This design was run with a modified .lib file in place of the original IHP SG13G2 PDK's. Gate delays, capacitances and power were changed (see the excerpt below), so these are not the results of the original IHP SG13G2. The PDK's .lef, .gds and wire RC files are unchanged.

**config.mk**
```make
export PLATFORM = ihp-sg13g2
export DESIGN_NAME = fifo_umbral
export DESIGN_NICKNAME = d
export VERILOG_FILES = /design/src/rtl/fifo_umbral.sv
export SDC_FILE = /design/constraint.sdc
export NUM_CORES = 1
export LEC_CHECK = 0
export ABC_AREA = 1
export BUFFER_PORTS_ARGS = -buffer_cell sg13g2_buf_2
export CAP_MARGIN = 15
export CORE_MARGIN = 20
export CORE_UTILIZATION = 30
export DETAILED_ROUTE_END_ITERATION = 16
export GPL_TIMING_DRIVEN = 0
export LIB_FILES = /design/modified/sg13g2_stdcell_typ_1p20V_25C.lib
export PLACE_DENSITY_LB_ADDON = 0.12
export SLEW_MARGIN = 10
export SYNTH_ARGS = -nofsm -noshare
export SYNTH_HDL_FRONTEND = slang
export SYNTH_SLANG_ARGS = --single-unit
```
**constraint.sdc**
```tcl
create_clock -name clk -period 2.7 [get_ports clk]
set_clock_uncertainty 0.05 [all_clocks]
set_input_delay 0 -clock clk [delete_from_list [all_inputs] [get_ports clk]]
set_output_delay 0 -clock clk [all_outputs]
set_load 0.05 [all_outputs]
```
**src/rtl/fifo_umbral.sv**
```systemverilog
// fifo_umbral: synchronous FIFO with programmable almost-full/almost-empty thresholds and sticky error
module fifo_umbral #(
    parameter int DATA_WIDTH = 6,
    parameter int ADDR_WIDTH = 3
) (
    input  logic                  clk,
    input  logic                  reset,
    input  logic [ADDR_WIDTH-1:0] umbral_superior,
    input  logic [ADDR_WIDTH-1:0] umbral_inferior,
    input  logic                  push,
    input  logic [DATA_WIDTH-1:0] data_in,
    input  logic                  pop,
    output logic [DATA_WIDTH-1:0] data_out,
    output logic                  data_valid,
    output logic [ADDR_WIDTH:0]   count,
    output logic                  empty,
    output logic                  full,
    output logic                  almost_full,
    output logic                  almost_empty,
    output logic                  error
);
    localparam int DEPTH = 2 ** ADDR_WIDTH;
    localparam logic [ADDR_WIDTH:0] FULL_CNT = (ADDR_WIDTH + 1)'(DEPTH);

    logic [DATA_WIDTH-1:0] mem_q [DEPTH];
    logic [ADDR_WIDTH-1:0] wr_ptr_q, wr_ptr_d, rd_ptr_q, rd_ptr_d;
    logic [ADDR_WIDTH:0]   count_q, count_d;
    logic [DATA_WIDTH-1:0] data_out_q, data_out_d;
    logic                  data_valid_q, data_valid_d;
    logic                  error_q, error_d;
    logic                  push_ok, pop_ok;

    assign count        = count_q;
    assign data_out     = data_out_q;
    assign data_valid   = data_valid_q;
    assign error        = error_q;
    assign empty        = count_q == '0;
    assign full         = count_q == FULL_CNT;
    assign almost_full  = (umbral_superior != '0) && (count_q >= {1'b0, umbral_superior});
    assign almost_empty = count_q <= {1'b0, umbral_inferior};

    // Acceptance rules: no fall-through on empty, simultaneous push/pop allowed when full
    always_comb begin
        pop_ok       = pop && !empty;
        push_ok      = push && (!full || pop_ok);
        wr_ptr_d     = push_ok ? wr_ptr_q + 1'b1 : wr_ptr_q;
        rd_ptr_d     = pop_ok ? rd_ptr_q + 1'b1 : rd_ptr_q;
        count_d      = (push_ok && !pop_ok) ? count_q + 1'b1 :
                       (pop_ok && !push_ok) ? count_q - 1'b1 : count_q;
        data_out_d   = pop_ok ? mem_q[rd_ptr_q] : data_out_q;
        data_valid_d = pop_ok;
        error_d      = error_q || (push && full && !pop) || (pop && empty);
    end

    // Control state; reset discards contents and clears the sticky error
    always_ff @(posedge clk) begin
        if (reset) begin
            wr_ptr_q     <= '0;
            rd_ptr_q     <= '0;
            count_q      <= '0;
            data_out_q   <= '0;
            data_valid_q <= 1'b0;
            error_q      <= 1'b0;
        end else begin
            wr_ptr_q     <= wr_ptr_d;
            rd_ptr_q     <= rd_ptr_d;
            count_q      <= count_d;
            data_out_q   <= data_out_d;
            data_valid_q <= data_valid_d;
            error_q      <= error_d;
        end
    end

    // Storage is never cleared; stale words are unreachable while empty
    always_ff @(posedge clk) begin
        if (push_ok && !reset)
            mem_q[wr_ptr_q] <= data_in;
    end
endmodule

```
**ihp-sg13g2_excerpts/config.mk**
```make
# Some lines of ihp-sg13g2/config.mk
# The design's config.mk overrides what is set with ?=.
export DONT_USE_CELLS += \
sg13g2_lgcp_1 \
sg13g2_sighold \
sg13g2_slgcp_1 \
sg13g2_dfrbp_2
export MIN_ROUTING_LAYER    ?= Metal2
export MAX_ROUTING_LAYER    ?= Metal5
```
**ihp-sg13g2_excerpts/tech.lef**
```lef
# Some lines of ihp-sg13g2/lef/sg13g2_tech.lef
LAYER Metal1
  TYPE ROUTING ;
  DIRECTION HORIZONTAL ;
  PITCH 0.42 ;
  WIDTH 0.16 ;
END Metal1
LAYER Metal2
  TYPE ROUTING ;
  DIRECTION VERTICAL ;
  PITCH 0.48 ;
  WIDTH 0.20 ;
END Metal2
LAYER Metal3
  TYPE ROUTING ;
  DIRECTION HORIZONTAL ;
  PITCH 0.42 ;
  WIDTH 0.20 ;
END Metal3
LAYER Metal4
  TYPE ROUTING ;
  DIRECTION VERTICAL ;
  PITCH 0.48 ;
  WIDTH 0.20 ;
END Metal4
LAYER Metal5
  TYPE ROUTING ;
  DIRECTION HORIZONTAL ;
  PITCH 0.42 ;
  WIDTH 0.20 ;
END Metal5
# Some lines of ihp-sg13g2/lef/sg13g2_stdcell.lef
SITE CoreSite
  CLASS CORE ;
  SIZE 0.48 BY 3.78 ;
END CoreSite
```
**ihp-sg13g2_excerpts/setRC.tcl**
```tcl
# Some lines of ihp-sg13g2/setRC.tcl
# Resistance in kohm and capacitance in pF, per um of wire. Final timing uses extracted values instead.
set_layer_rc -layer Metal2 -resistance 2.53519E-03 -capacitance 1.69121E-04
set_layer_rc -layer Metal3 -resistance 1.54329E-03 -capacitance 1.82832E-04
set_layer_rc -layer Metal4 -resistance 6.31424E-04 -capacitance 1.66454E-04
set_layer_rc -layer Metal5 -resistance 6.84051E-04 -capacitance 8.57431E-05
set_wire_rc -signal -resistance 2.07259E-03 -capacitance 1.73072E-04
set_wire_rc -clock -resistance 2.48603E-03 -capacitance 1.44812E-04
```
**ihp-sg13g2_excerpts/modified/cells.lib**
```liberty
/* modified .lib: these are not the original PDK's values */
/* An excerpt, not the whole library; the values are the modified ones that the flow read. Cells:
   for some kinds of gate, the type with the most instances after synthesis of the first run. It
   also covers part of the worst setup path after synthesis of the first run. Some of that path's
   arcs have their delay table, with only the index points near the path's slews and loads. Of an
   arc's conditions, only those that set its delay on the path are kept. The other tables are
   samples, cut to their first index points. Everything else is left out. */
/* /design/modified/sg13g2_stdcell_typ_1p20V_25C.lib (modified) */
library (sg13g2_stdcell_typ_1p20V_25C) {
  delay_model : table_lookup;
  capacitive_load_unit (1,pf);
  leakage_power_unit : "1pW";
  time_unit : "1ns";
  voltage_unit : "1V";
  nom_voltage : 1.2;
  power_lut_template (POWER_7x7ds1) {
    variable_1 : input_transition_time;
    variable_2 : total_output_net_capacitance;
  }
  lu_table_template (TIMING_DELAY_7x7ds1) {
    variable_1 : input_net_transition;
    variable_2 : total_output_net_capacitance;
  }
  power_lut_template (passive_POWER_7x1ds1) {
    variable_1 : input_transition_time;
  }
  cell (sg13g2_a21oi_1) {
    area : 9.072;
    cell_leakage_power : 116.767;
    pin (Y) {
      direction : "output";
      function : "!((A1*A2)+B1)";
    }
    pin (A1) {
      direction : "input";
      capacitance : 0.00262211;
    }
    pin (A2) {
      direction : "input";
      capacitance : 0.00265306;
    }
    pin (B1) {
      direction : "input";
      capacitance : 0.00250411;
    }
  }
  cell (sg13g2_a21oi_2) {
    area : 14.5152;
    pin (Y) {
      direction : "output";
      function : "!((A1*A2)+B1)";
      timing () {
        related_pin : "B1";
        timing_sense : negative_unate;
        timing_type : combinational;
        when : "(A1 * !A2)";
        cell_fall (TIMING_DELAY_7x7ds1) {
          index_1 ("0.0186, 0.0966");
          index_2 ("0.001, 0.0468");
          values ( \
            "0.019239, 0.0709534", \
            "0.0378839, 0.115188" \
          );
        }
      }
    }
    pin (A1) {
      direction : "input";
      capacitance : 0.00505734;
    }
    pin (A2) {
      direction : "input";
      capacitance : 0.00528984;
    }
    pin (B1) {
      direction : "input";
      capacitance : 0.0049069;
    }
  }
  cell (sg13g2_buf_2) {
    area : 9.072;
    cell_leakage_power : 130.712;
    pin (X) {
      direction : "output";
      function : "A";
      timing () {
        related_pin : "A";
        timing_sense : positive_unate;
        timing_type : combinational;
        cell_rise (TIMING_DELAY_7x7ds1) {
          index_1 ("0.0186, 0.0966");
          index_2 ("0.001, 0.0468, 0.078");
          values ( \
            "0.0543863, 0.122416, 0.164868", \
            "0.0907031, 0.159781, 0.202187" \
          );
        }
      }
    }
    pin (A) {
      direction : "input";
      capacitance : 0.00251449;
    }
  }
  cell (sg13g2_dfrbpq_1) {
    area : 48.9888;
    cell_leakage_power : 301.204;
    pin (Q) {
      direction : "output";
      function : "IQ";
      timing () {
        related_pin : "CLK";
        timing_sense : non_unate;
        timing_type : rising_edge;
        cell_rise (TIMING_DELAY_7x7ds1) {
          index_1 ("0.0186, 0.0966");
          index_2 ("0.0648, 0.108");
          values ( \
            "0.420928, 0.570355", \
            "0.468307, 0.617834" \
          );
        }
      }
    }
    pin (CLK) {
      direction : "input";
      capacitance : 0.00229883;
      internal_power () {
        rise_power (passive_POWER_7x1ds1) {
          index_1 ("0.0186, 0.0966, 0.174");
          values ( \
            "0.00607574, 0.00586328, 0.00587779" \
          );
        }
      }
    }
    pin (D) {
      direction : "input";
      capacitance : 0.00117828;
    }
    pin (RESET_B) {
      direction : "input";
      capacitance : 0.00422193;
    }
    ff (IQ,IQN) {
      clear : "RESET_B'";
      clocked_on : "CLK";
      next_state : "D";
    }
  }
  cell (sg13g2_inv_1) {
    area : 5.4432;
    cell_leakage_power : 34.6518;
    pin (Y) {
      direction : "output";
      function : "!(A)";
    }
    pin (A) {
      direction : "input";
      capacitance : 0.00246601;
    }
  }
  cell (sg13g2_inv_4) {
    area : 10.8864;
    pin (Y) {
      direction : "output";
      function : "!(A)";
      timing () {
        related_pin : "A";
        timing_sense : negative_unate;
        timing_type : combinational;
        cell_rise (TIMING_DELAY_7x7ds1) {
          index_1 ("0.0966, 0.174");
          index_2 ("0.001, 0.0936");
          values ( \
            "0.0403858, 0.164871", \
            "0.0493622, 0.208442" \
          );
        }
      }
    }
    pin (A) {
      direction : "input";
      capacitance : 0.00965015;
    }
  }
  cell (sg13g2_nand2_1) {
    area : 7.2576;
    cell_leakage_power : 53.6221;
    pin (Y) {
      direction : "output";
      function : "!(A*B)";
      internal_power () {
        related_pin : "B";
        rise_power (POWER_7x7ds1) {
          index_1 ("0.0186, 0.0966");
          index_2 ("0.001, 0.0234, 0.039");
          values ( \
            "0.00153452, 0.00165058, 0.00163117", \
            "0.00141451, 0.0015435, 0.00154758" \
          );
        }
      }
    }
    pin (A) {
      direction : "input";
      capacitance : 0.00253962;
    }
    pin (B) {
      direction : "input";
      capacitance : 0.00262075;
    }
  }
  cell (sg13g2_nand2_2) {
    area : 10.8864;
    pin (Y) {
      direction : "output";
      function : "!(A*B)";
      timing () {
        related_pin : "B";
        timing_sense : negative_unate;
        timing_type : combinational;
        cell_fall (TIMING_DELAY_7x7ds1) {
          index_1 ("0.174, 0.3294, 0.6408");
          index_2 ("0.001, 0.0468, 0.078");
          values ( \
            "0.080628, 0.229941, 0.31003", \
            "0.099679, 0.288991, 0.378693", \
            "0.12443, 0.381307, 0.49144" \
          );
        }
      }
    }
    pin (A) {
      direction : "input";
      capacitance : 0.00492063;
    }
    pin (B) {
      direction : "input";
      capacitance : 0.00502755;
    }
  }
  cell (sg13g2_nor2_1) {
    area : 7.2576;
    cell_leakage_power : 95.362;
    pin (Y) {
      direction : "output";
      function : "!(A+B)";
    }
    pin (A) {
      direction : "input";
      capacitance : 0.00334475;
    }
    pin (B) {
      direction : "input";
      capacitance : 0.00321097;
    }
  }
  cell (sg13g2_nor2_2) {
    area : 10.8864;
    pin (Y) {
      direction : "output";
      function : "!(A+B)";
      timing () {
        related_pin : "A";
        timing_sense : negative_unate;
        timing_type : combinational;
        cell_rise (TIMING_DELAY_7x7ds1) {
          index_1 ("0.0186, 0.0966, 0.174");
          index_2 ("0.039, 0.0648, 0.108");
          values ( \
            "0.216731, 0.323525, 0.502023", \
            "0.261763, 0.369162, 0.548215", \
            "0.299692, 0.409229, 0.588748" \
          );
        }
      }
    }
    pin (A) {
      direction : "input";
      capacitance : 0.00638365;
    }
    pin (B) {
      direction : "input";
      capacitance : 0.00616475;
    }
  }
  cell (sg13g2_o21ai_1) {
    area : 9.072;
    cell_leakage_power : 68.3856;
    pin (Y) {
      direction : "output";
      function : "!((A1+A2)*B1)";
      timing () {
        related_pin : "B1";
        timing_sense : negative_unate;
        timing_type : combinational;
        when : "(!A1 * A2)";
        cell_fall (TIMING_DELAY_7x7ds1) {
          index_1 ("0.0186, 0.0966, 0.174");
          index_2 ("0.001, 0.0234, 0.039");
          values ( \
            "0.0363337, 0.149251, 0.225725", \
            "0.0610693, 0.196237, 0.273862", \
            "0.0742042, 0.236403, 0.319294" \
          );
        }
      }
      internal_power () {
        related_pin : "B1";
        rise_power (POWER_7x7ds1) {
          index_1 ("0.0186, 0.0966");
          index_2 ("0.001, 0.0234");
          values ( \
            "0.00103568, 0.00134975", \
            "0.000941892, 0.00120541" \
          );
        }
      }
    }
    pin (A1) {
      direction : "input";
      capacitance : 0.00374242;
    }
    pin (A2) {
      direction : "input";
      capacitance : 0.00370807;
    }
    pin (B1) {
      direction : "input";
      capacitance : 0.00356269;
    }
  }
  cell (sg13g2_tiehi) {
    area : 7.2576;
    cell_leakage_power : 47.0335;
    pin (L_HI) {
      direction : "output";
      function : "1";
    }
  }
  cell (sg13g2_xnor2_1) {
    area : 14.5152;
    cell_leakage_power : 183.081;
    pin (Y) {
      direction : "output";
      function : "!(A^B)";
      timing () {
        related_pin : "A";
        timing_sense : non_unate;
        timing_type : combinational;
        cell_rise (TIMING_DELAY_7x7ds1) {
          index_1 ("0.0186, 0.0966, 0.174");
          index_2 ("0.001, 0.0234, 0.039");
          values ( \
            "0.0941053, 0.322498, 0.47808", \
            "0.141752, 0.378149, 0.534361", \
            "0.171352, 0.426215, 0.583776" \
          );
        }
      }
    }
    pin (A) {
      direction : "input";
      capacitance : 0.00708346;
    }
    pin (B) {
      direction : "input";
      capacitance : 0.00641127;
    }
  }
}
```
The following results are with the modified .lib, not the original.
[Use of the excerpt's cells after synthesis of the first run]
Cells by type
  nand2_1: number 88, area of all instances 638.7 um^2
  dfrbpq_1: number 66, area of all instances 3233.3 um^2
  o21ai_1: number 66, area of all instances 598.8 um^2
  inv_1: number 32, area of all instances 174.2 um^2
  a21oi_1: number 31, area of all instances 281.2 um^2
  buf_2: number 7, area of all instances 63.5 um^2
  inv_4: number 4, area of all instances 43.5 um^2
  nand2_2: number 4, area of all instances 43.5 um^2
  nor2_1: number 4, area of all instances 29.0 um^2
  a21oi_2: number 3, area of all instances 43.5 um^2
  xnor2_1: number 1, area of all instances 14.5 um^2
  nor2_2: number 1, area of all instances 10.9 um^2
  tiehi: number 1, area of all instances 7.3 um^2
  other types (7): number 67, area of all instances 656.7 um^2
  total: number 375, area of all instances 5838.6 um^2

[Slew, load and delay along the worst setup path after synthesis of the first run]
No wires, ideal clock.
Start of the path
  path kind: reg2reg
  launch clock arrival: 0.0000 ns
Arcs
  dfrbpq_1: timing arc CLK->Q, edge in and out rise->rise, input transition 0.0000 ns, fanout 5, output load 0.0666 pF, cell delay 0.4159 ns, output arrival 0.4159 ns
  nand2_2: timing arc B->Y, edge in and out rise->fall, input transition 0.3454 ns, fanout 1, output load 0.0064 pF, cell delay 0.1238 ns, output arrival 0.5397 ns
  nor2_2: timing arc A->Y, edge in and out fall->rise, input transition 0.0791 ns, fanout 3, output load 0.0576 pF, cell delay 0.3289 ns, output arrival 0.8686 ns
  a21oi_2: timing arc A1->Y, edge in and out rise->fall, input transition 0.3596 ns, fanout 10, output load 0.0284 pF, cell delay 0.2019 ns, output arrival 1.0705 ns
  nand2_2: timing arc A->Y, edge in and out fall->rise, input transition 0.1507 ns, fanout 3, output load 0.0127 pF, cell delay 0.0828 ns, output arrival 1.1533 ns
  o21ai_1: timing arc B1->Y, edge in and out rise->fall, input transition 0.0673 ns, fanout 4, output load 0.0191 pF, cell delay 0.1542 ns, output arrival 1.3076 ns
  inv_4: timing arc A->Y, edge in and out fall->rise, input transition 0.1508 ns, fanout 5, output load 0.0178 pF, cell delay 0.0736 ns, output arrival 1.3812 ns
  a21oi_2: timing arc B1->Y, edge in and out rise->fall, input transition 0.0610 ns, fanout 1, output load 0.0035 pF, cell delay 0.0329 ns, output arrival 1.4141 ns
  o21ai_1: timing arc B1->Y, edge in and out fall->rise, input transition 0.0490 ns, fanout 1, output load 0.0026 pF, cell delay 0.0495 ns, output arrival 1.4636 ns
  a21oi_1: timing arc A1->Y, edge in and out rise->fall, input transition 0.0853 ns, fanout 1, output load 0.0012 pF, cell delay 0.0627 ns, output arrival 1.5262 ns
End of the path
  arrival time: 1.5262 ns
  required time: 2.4943 ns
  path slack: 0.9681 ns

The following results are with the modified .lib, not the original.
==> results of run 1 <==
-- placed cells by master (no fill, tap or decap) --
cell and n:
buf_1 23, nand2_2 4, nand2_1 88, a221oi_1 6, inv_1 46, a22oi_1 3, buf_2 38, dfrbpq_1 66
buf_8 1, inv_4 4, buf_16 16, a21oi_2 3, nand3_1 31, nor2_1 4, o21ai_1 66, nand2b_1 17
inv_2 2, nor2_2 1, buf_4 4, dlygate4sd3_1 4, xnor2_1 1, a21oi_1 31, tiehi 66
-- kinds of logic (layout without fill, tap and decap cells) --
| kind of cell | after synthesis | after routing | share of synthesized area [%] |
|---|---|---|---|
| flip-flops | 66 | 66 | 55.4 |
| buffers and inverters | 53 | 138 | 6.56 |
| AO/OA/AOI/OAI | 109 | 109 | 17.9 |
| XOR/XNOR | 1 | 1 | 0.249 |
| AND/OR/NAND/NOR | 145 | 145 | 19.8 |
| other | 1 | 66 | 0.124 |
-- metal layers --
metal / up-vias / part of all wire, %
Metal2: 1215 / 52
Metal4: 0 / 0.57
Metal1: 1533 / -
Metal5: - / 0
Metal3: 12 / 47
-- registers in the layout (all words and copies together) (netlist names) --
signal,flops
data_valid,1
mem_q,48
count,4
error,1
rd_ptr_q,3
wr_ptr_q,3
data_out,6
-- layout make-up --
type / count / area (sq um) / area share (%)
multi-input combinational: 255 / 2220 / 29.1
buffer: 15 / 151 / 1.98
sequential: 66 / 3230 / 42.4
tie: 66 / 479 / 6.29
clock buffer: 17 / 749 / 9.83
inverter: 38 / 232 / 3.05
timing repair buffer: 54 / 484 / 6.36
clock inverter: 14 / 76.2 / 1.00
-- report_power, final --
part           switching [W]  internal [W]
sequential         0.0000826      0.000905
combinational       0.000442      0.000163
clock               0.000348      0.000522
total               0.000873       0.00159
-- final timing paths --
kind                    start           to  slack (ns)
setup reg to reg     count[0]  mem_q[1][5]        0.83
hold / removal            pop  rd_ptr_q[0]        0.06
setup / recovery     count[0]  mem_q[1][5]        0.83
hold reg to reg   data_out[1]  data_out[1]        0.30
-- metrics by stage --
step / setup WS [ns] / cells / instance area, sq um / hold WS (ns)
2_1_floorplan: 0.968 / 440 / 6310 / 0.0784
6_report: 0.831 / 525 / 7620 / 0.0572
3_3_place_gp: 1.06 / 471 / 6590 / 0.170
3_5_place_dp: 0.824 / 490 / 6730 / 0.174
4_1_cts: 0.796 / 525 / 7620 / 0.0485
5_1_grt: 0.523 / 525 / 7620 / 0.0772
-- critical path, cell delays in order, from the launching register on --
cell	delay (ns)
dfrbpq_1	0.33
inv_4	0.10
nand2_2	0.05
nor2_2	0.06
a21oi_2	0.09
buf_1	0.17
nand3_1	0.12
inv_1	0.09
nand3_1	0.21
buf_4	0.14
buf_1	0.14
o21ai_1	0.13
==> results by group, run 1 <==
Routing
  • WL Metal3: 5.70 mm
  • Post-DRT Antenna Nets: 0
  • Iter 0 DRT Violations: 99
  • Vias per inst: 5.26
  • WL/cell: 22.9 um
  • Routed WL: 12.0 mm
  • Total number of vias: 2760
  • Pre-antenna DRT Iters: 4
  • WL Metal4: 68 um
  • Residual DRC count: 0
  • DRT Metal2 WL: 6.27 mm

GRT
  • Wire length of the first global-routing pass: 18.6 mm
  • Initial antenna violation count: 0
  • Grt Metal4 use: 0%
  • GRT Total Usage: 5.39%
  • Metal2 global-route usage: 12.4%
  • Vias in the first global route: 2931
  • Metal3 Track Usage GR: 9.44%
  • Largest net degree at the start of global routing: 17
  • Gr busiest metal: Metal2
  • GR Overflow Total: 0

Outcome
  • Failing checks: fanout limit
  • Status: complete, but fails checks

Finish
  • Fill count: 1220
  • Antenna diodes: 0
  • Area grow syn2layout: 30.5%
  • Share of post-route cells with drive strength above 1: 13.9%
  • NumNets Final: 529
  • Final core area utilization: 40.2%

Place
  • HPWL after DPL: 9.27 mm
  • RePlAce Congestion: 0.471
  • PortBufs: 31

Pwr
  • Peak VDD IR: 6.37 mV
  • Static Leakage: 588 nW
  • Pwr Total: 0.00246 W
  • Pwr dens: 323 mW/mm^2

Clocking
  • CTS Buf Count: 17
  • Worst-path clk slew: 0.03 ns
  • CTS max path bufs: 2
  • Worst skew pair latency: 0.28 ns
  • Post-CTS sizing: 0
  • CTS Sinks: 66
  • Root buf cell: buf_8
  • # H-tree levels: 4
  • Cts hold-fix bufs: 4
  • CTS tree: built
  • Post-CTS setup buffers: 0

Synthesis
  • Synth Register Bits: 66
  • Mean area per synthesized cell: 15.6 sq um
  • Count leader, synth: nand2_1
  • Synth Warn #: 1
  • Synth area leader: dfrbpq_1
  • Largest cells by area after synthesis: dfrbpq_1 (55%), nand2_1 (11%), o21ai_1 (10%), a21oi_1 (4.8%), nand3_1 (4.8%)
  • Post-synth top area share: 55.4%
  • Sequential-to-total area share from yosys stat: 55.4%
  • Top_reg_cell synth: dfrbpq_1
  • Top cells by instance count after synthesis: nand2_1 (88), dfrbpq_1 (66), o21ai_1 (66), inv_1 (32)
  • Netlist Area Pre-Place: 0.00584 sq mm
  • Distinct cell type count after synthesis: 20
  • Gate Count Post-Synth: 375

STA
  • Rel. slew slack: 87.4%
  • Hold Vio Cnt, Final: 0
  • Worst slew pin tran: 0.315 ns
  • Setup TNS: 0 ns
  • FMAX: 535 MHz
  • Pins over their fanout limit: 1
  • Final setup fails: 0
  • Max-slew violations: 0
  • Period Utilization, post-route: 69.2%
  • Post-layout min period: 1.87 ns
  • RSZ-0062 raised after global routing: false

Floorplan
  • Die width: 180 um
  • Io pins: 32
  • Die area: 0.0322 sq mm
  • Core Region: 0.0189 sq mm
  • Die height: 180 um
  • Row count: 36
  • Tapcells: 0
  • Initial Utilization: 30.8%

Job
  • Max Cap Violations: 0

Setup path
  • CP required: 2.75 ns
  • Worst Setup Start Kind: register
  • Max FO, Critical Path: 8
  • FF-to-FF path depth: 11
  • CP endpoint kind: register
  • Crit path DAT: 1.92 ns
  • Crit Path Category: reg2reg

Worst hold path
  • Hold depth: 4
  • Hold Path Class: in2reg
Note: power is estimated with default switching activity, not from simulation.
==> run 2: changes to the inputs <==
--- a/config.mk
+++ b/config.mk
@@ -5,7 +5,7 @@
 export SDC_FILE = /design/constraint.sdc
 export NUM_CORES = 1
 export LEC_CHECK = 0
-export ABC_AREA = 1
+export ABC_AREA = 0
 export BUFFER_PORTS_ARGS = -buffer_cell sg13g2_buf_2
 export CAP_MARGIN = 15
 export CORE_MARGIN = 20
==> constraint.sdc (replaced) <==
create_clock -name clk -period 1.9 [get_ports clk]
set_clock_uncertainty 0.05 [all_clocks]
set_input_delay 0 -clock clk [delete_from_list [all_inputs] [get_ports clk]]
set_output_delay 0 -clock clk [all_outputs]
set_load 0.05 [all_outputs]
The following results are with the modified .lib, not the original.
==> run 2 against run 1 <==
  * The flow still finishes with violations (fanout limit)
  * Die area rose by 0.58%
  * Fmax up 5.3%
  * Routed wire length is 13% lower
  * Cell area is 0.36% lower
  * Critical path depth fell by 4
  * Cell count down 24%
  * Sequential share of layout area grew 0.15 points
  * Count of clock-buffer cells in the layout did not move
  * Highest routed layer unchanged
==> results by group, run 2 <==
Outcome
  • Status: complete, but fails checks
  • Failing checks: fanout limit

Place
  • PortBufs: 24 (-23%)
  • RePlAce Congestion: 0.474 (+0.49%)
  • HPWL after DPL: 7.67 mm (-17%)
  • Pre-CTS setup slack: -0.169 ns (-0.993 ns)
  • DP Cell Count: 363 (-26%)

Synthesis
  • Count leader, synth: dfrbpq_1
  • Mean area per synthesized cell: 22.4 sq um (+44%)
  • Synth area leader: dfrbpq_1
  • Top cells by instance count after synthesis: dfrbpq_1 (66), mux2_1 (52), a21oi_1 (22), buf_1 (16), nor2b_1 (16)
  • Largest cells by area after synthesis: dfrbpq_1 (55%), mux2_1 (16%), mux4_1 (7.8%), a21oi_1 (3.4%), nor2b_1 (2.5%)
  • Sequential-to-total area share from yosys stat: 55.0% (-0.41 points)
  • Distinct cell type count after synthesis: 28 (+40%)
  • Synth Warn #: 1 (unchanged)
  • Gate Count Post-Synth: 263 (-30%)
  • Top_reg_cell synth: dfrbpq_1
  • Synth Register Bits: 66 (unchanged)
  • Netlist Area Pre-Place: 0.00588 sq mm (+0.75%)
  • Post-synth top area share: 55.0% (-0.41 points)

STA
  • RSZ-0062 raised after global routing: false
  • Post-layout min period: 1.78 ns (-0.0936 ns)
  • Rel. slew slack: 84.0% (-3.5 points)
  • FMAX: 563 MHz (+5.3%)
  • Final setup fails: 0 (unchanged)
  • Final Worst Setup Slack: 0.125 ns (-0.706 ns)
  • Final hold slack: 0.0178 ns (-0.0394 ns)
  • Pins over their fanout limit: 1 (unchanged)
  • Period Utilization, post-route: 93.4% (+24 points)
  • Setup TNS: 0 ns (unchanged)
  • Worst slew pin tran: 0.402 ns (+0.0870 ns)
  • Hold Vio Cnt, Final: 0 (unchanged)
  • Max-slew violations: 0 (unchanged)

Finish
  • Fill count: 1168 (-4.3%)
  • Area grow syn2layout: 29.1%
  • Share of post-route cells with drive strength above 1: 14.5% (+0.56 points)
  • NumNets Final: 405 (-23%)
  • Commonest cells after routing, fill and taps aside: dfrbpq_1 (66), tiehi (66), mux2_1 (52), buf_2 (34), buf_1 (26)
  • Biggest register: mem_q
  • Max FFs per register: 48 (unchanged)
  • Antenna diodes: 0 (unchanged)
  • Non-filler cells, final: 401 (-24%)
  • Final core area utilization: 39.9% (-0.28 points)

Routing
  • WL/cell: 26.2 um (+14%)
  • Total number of vias: 2158 (-22%)
  • Vias per inst: 5.38 (+2.4%)
  • Residual DRC count: 0 (unchanged)
  • Iter 0 DRT Violations: 46 (-54%)
  • Post-DRT Antenna Nets: 0 (unchanged)
  • Pre-antenna DRT Iters: 4 (unchanged)
  • Routed WL: 10.5 mm (-13%)

Pwr
  • Pwr dens: 376 mW/mm^2 (+16%)
  • Comb pwr share: 13.2% (-11 points)
  • Peak VDD IR: 3.55 mV (-44%)
  • Clk pwr share: 42.9% (+7.6 points)
  • Switch Pwr: 0.000786 W (-10%)
  • Switching Fraction: 27.5% (-7.9 points)
  • Seq pwr share: 43.9% (+3.8 points)
  • Static Leakage: 603 nW (+2.4%)
  • Pint: 0.00207 W (+30%)

Setup path
  • CP endpoint kind: register
  • Worst Setup Start Kind: register
  • CP max-delay cell: mux4_1
  • Cells along the critical path: buf_2 > buf_2 > buf_1 > mux4_1 > nor2b_1 > a21oi_1 > a21oi_1
  • Slowest stage delay, CP: 0.37 ns (+0.04 ns)
  • Crit Path Category: reg2reg
  • Crit path DAT: 1.85 ns (-0.07 ns)
  • Max FO, Critical Path: 8 (unchanged)
  • CP required: 1.97 ns (-0.78 ns)

Clocking
  • # H-tree levels: 4 (unchanged)
  • CTS tree: built
  • CTS Buf Count: 17 (unchanged)
  • Worst-path clk slew: 0.03 ns (about the same)
  • Root buf cell: buf_8
  • CTS max path bufs: 2 (unchanged)
  • Worst skew pair latency: 0.28 ns (about the same)
  • CTS Sinks: 66 (unchanged)

Job
  • Max Cap Violations: 0 (unchanged)

Floorplan
  • Die area: 0.0324 sq mm (+0.58%)
  • Row count: 36 (unchanged)
  • Io pins: 32 (unchanged)
  • Die height: 180 um (+0.29%)
  • Tapcells: 0 (unchanged)
  • Core Region: 0.0190 sq mm (+0.35%)
  • Die width: 180 um (+0.29%)
  • Initial Utilization: 30.9% (+0.12 points)

GRT
  • Vias in the first global route: 2410 (-18%)
  • Wire length of the first global-routing pass: 16.6 mm (-11%)
  • Largest net degree at the start of global routing: 17 (unchanged)
  • GRT Total Usage: 4.65% (-0.74 points)
  • GR Overflow Total: 0 (unchanged)
  • Initial antenna violation count: 0 (unchanged)

Worst hold path
  • Hold Path Class: in2reg
## run 2: changes by cell type in the layout (fill, tap and decap cells not counted), sizes merged, moves of 7 or more
cell	delta
a21oi	-12
o21ai	-57
nor2b	+16
nand2	-86
mux4	+12
nor2	+7
nand2b	-15
nand3	-26
inv	-30
mux2	+52
## run 2: power by group through the flow
stage | clock network [W] | registers [W] | logic (W)
after floorplan | 0 | 0.00128 | 0.000237
after global placement | 0 | 0.00126 | 0.000365
after detailed placement | 0 | 0.00126 | 0.000375
after CTS | 0.00126 | 0.00126 | 0.000384
after global routing | 0.00132 | 0.00127 | 0.000427
final | 0.00123 | 0.00125 | 0.000377
## run 2: what timing repair did
action | CTS | global route
pin swaps | 2 | 1
endpoints found under the hold margin | 3 | 0
resized for setup | 0 | 3
setup endpoints to repair | 13 | 19
setup buffers | 2 | 2
hold buffers | 3 | 0
## run 2: area by class of cell
class / count / area [sq um] / area share (%)
sequential: 66 / 3230 / 42.6
multi-input combinational: 163 / 2380 / 31.4
clock buffer: 17 / 749 / 9.87
tie: 66 / 479 / 6.31
timing repair buffer: 42 / 408 / 5.38
buffer: 25 / 223 / 2.94
clock inverter: 14 / 76.2 / 1.00
inverter: 8 / 43.5 / 0.573
## run 2: logic make-up (layout without fill, tap and decap cells)
family	count (synthesis)	after routing	share of synthesized area, %
flops	66	66	55.0
other cells	1	66	0.123
simple gates	57	57	9.28
buf+inv	33	106	4.44
mux	64	64	23.8
xor+xnor	5	5	1.23
compound gates	37	37	6.14
## run 2: metrics by stage
stage                     area, sq um  power [W]
final                            7590    0.00286
after global routing             7590    0.00302
after CTS                        7570    0.00290
after detailed placement         6650    0.00164
after global placement           6570    0.00163
after floorplan                  6350    0.00152
## run 2: final timing paths
path,from,to,slack [ns],cells after the start
setup / recovery,rd_ptr_q[0],data_out[5],0.12,7
hold / removal,data_in[5],mem_q[7][5],0.02,2
setup reg to reg,rd_ptr_q[0],data_out[5],0.12,7
hold reg to reg,error,error,0.30,2
## run 2: per-layer routing
layer | wire, um | track usage (%)
Metal3 | 4980 | 7.57
Metal2 | 5520 | 11.5
Metal5 | 0 | 0
Metal4 | 15 | 0
## run 2: worst max-delay path: cells and delay by family (launching register included)
kind / cells / cell delay [ns]
buffers and inverters: 3 / 0.71
multiplexers: 1 / 0.37
flip-flops: 1 / 0.22
AO/OA/AOI/OAI: 2 / 0.14
AND/OR/NAND/NOR: 1 / 0.13
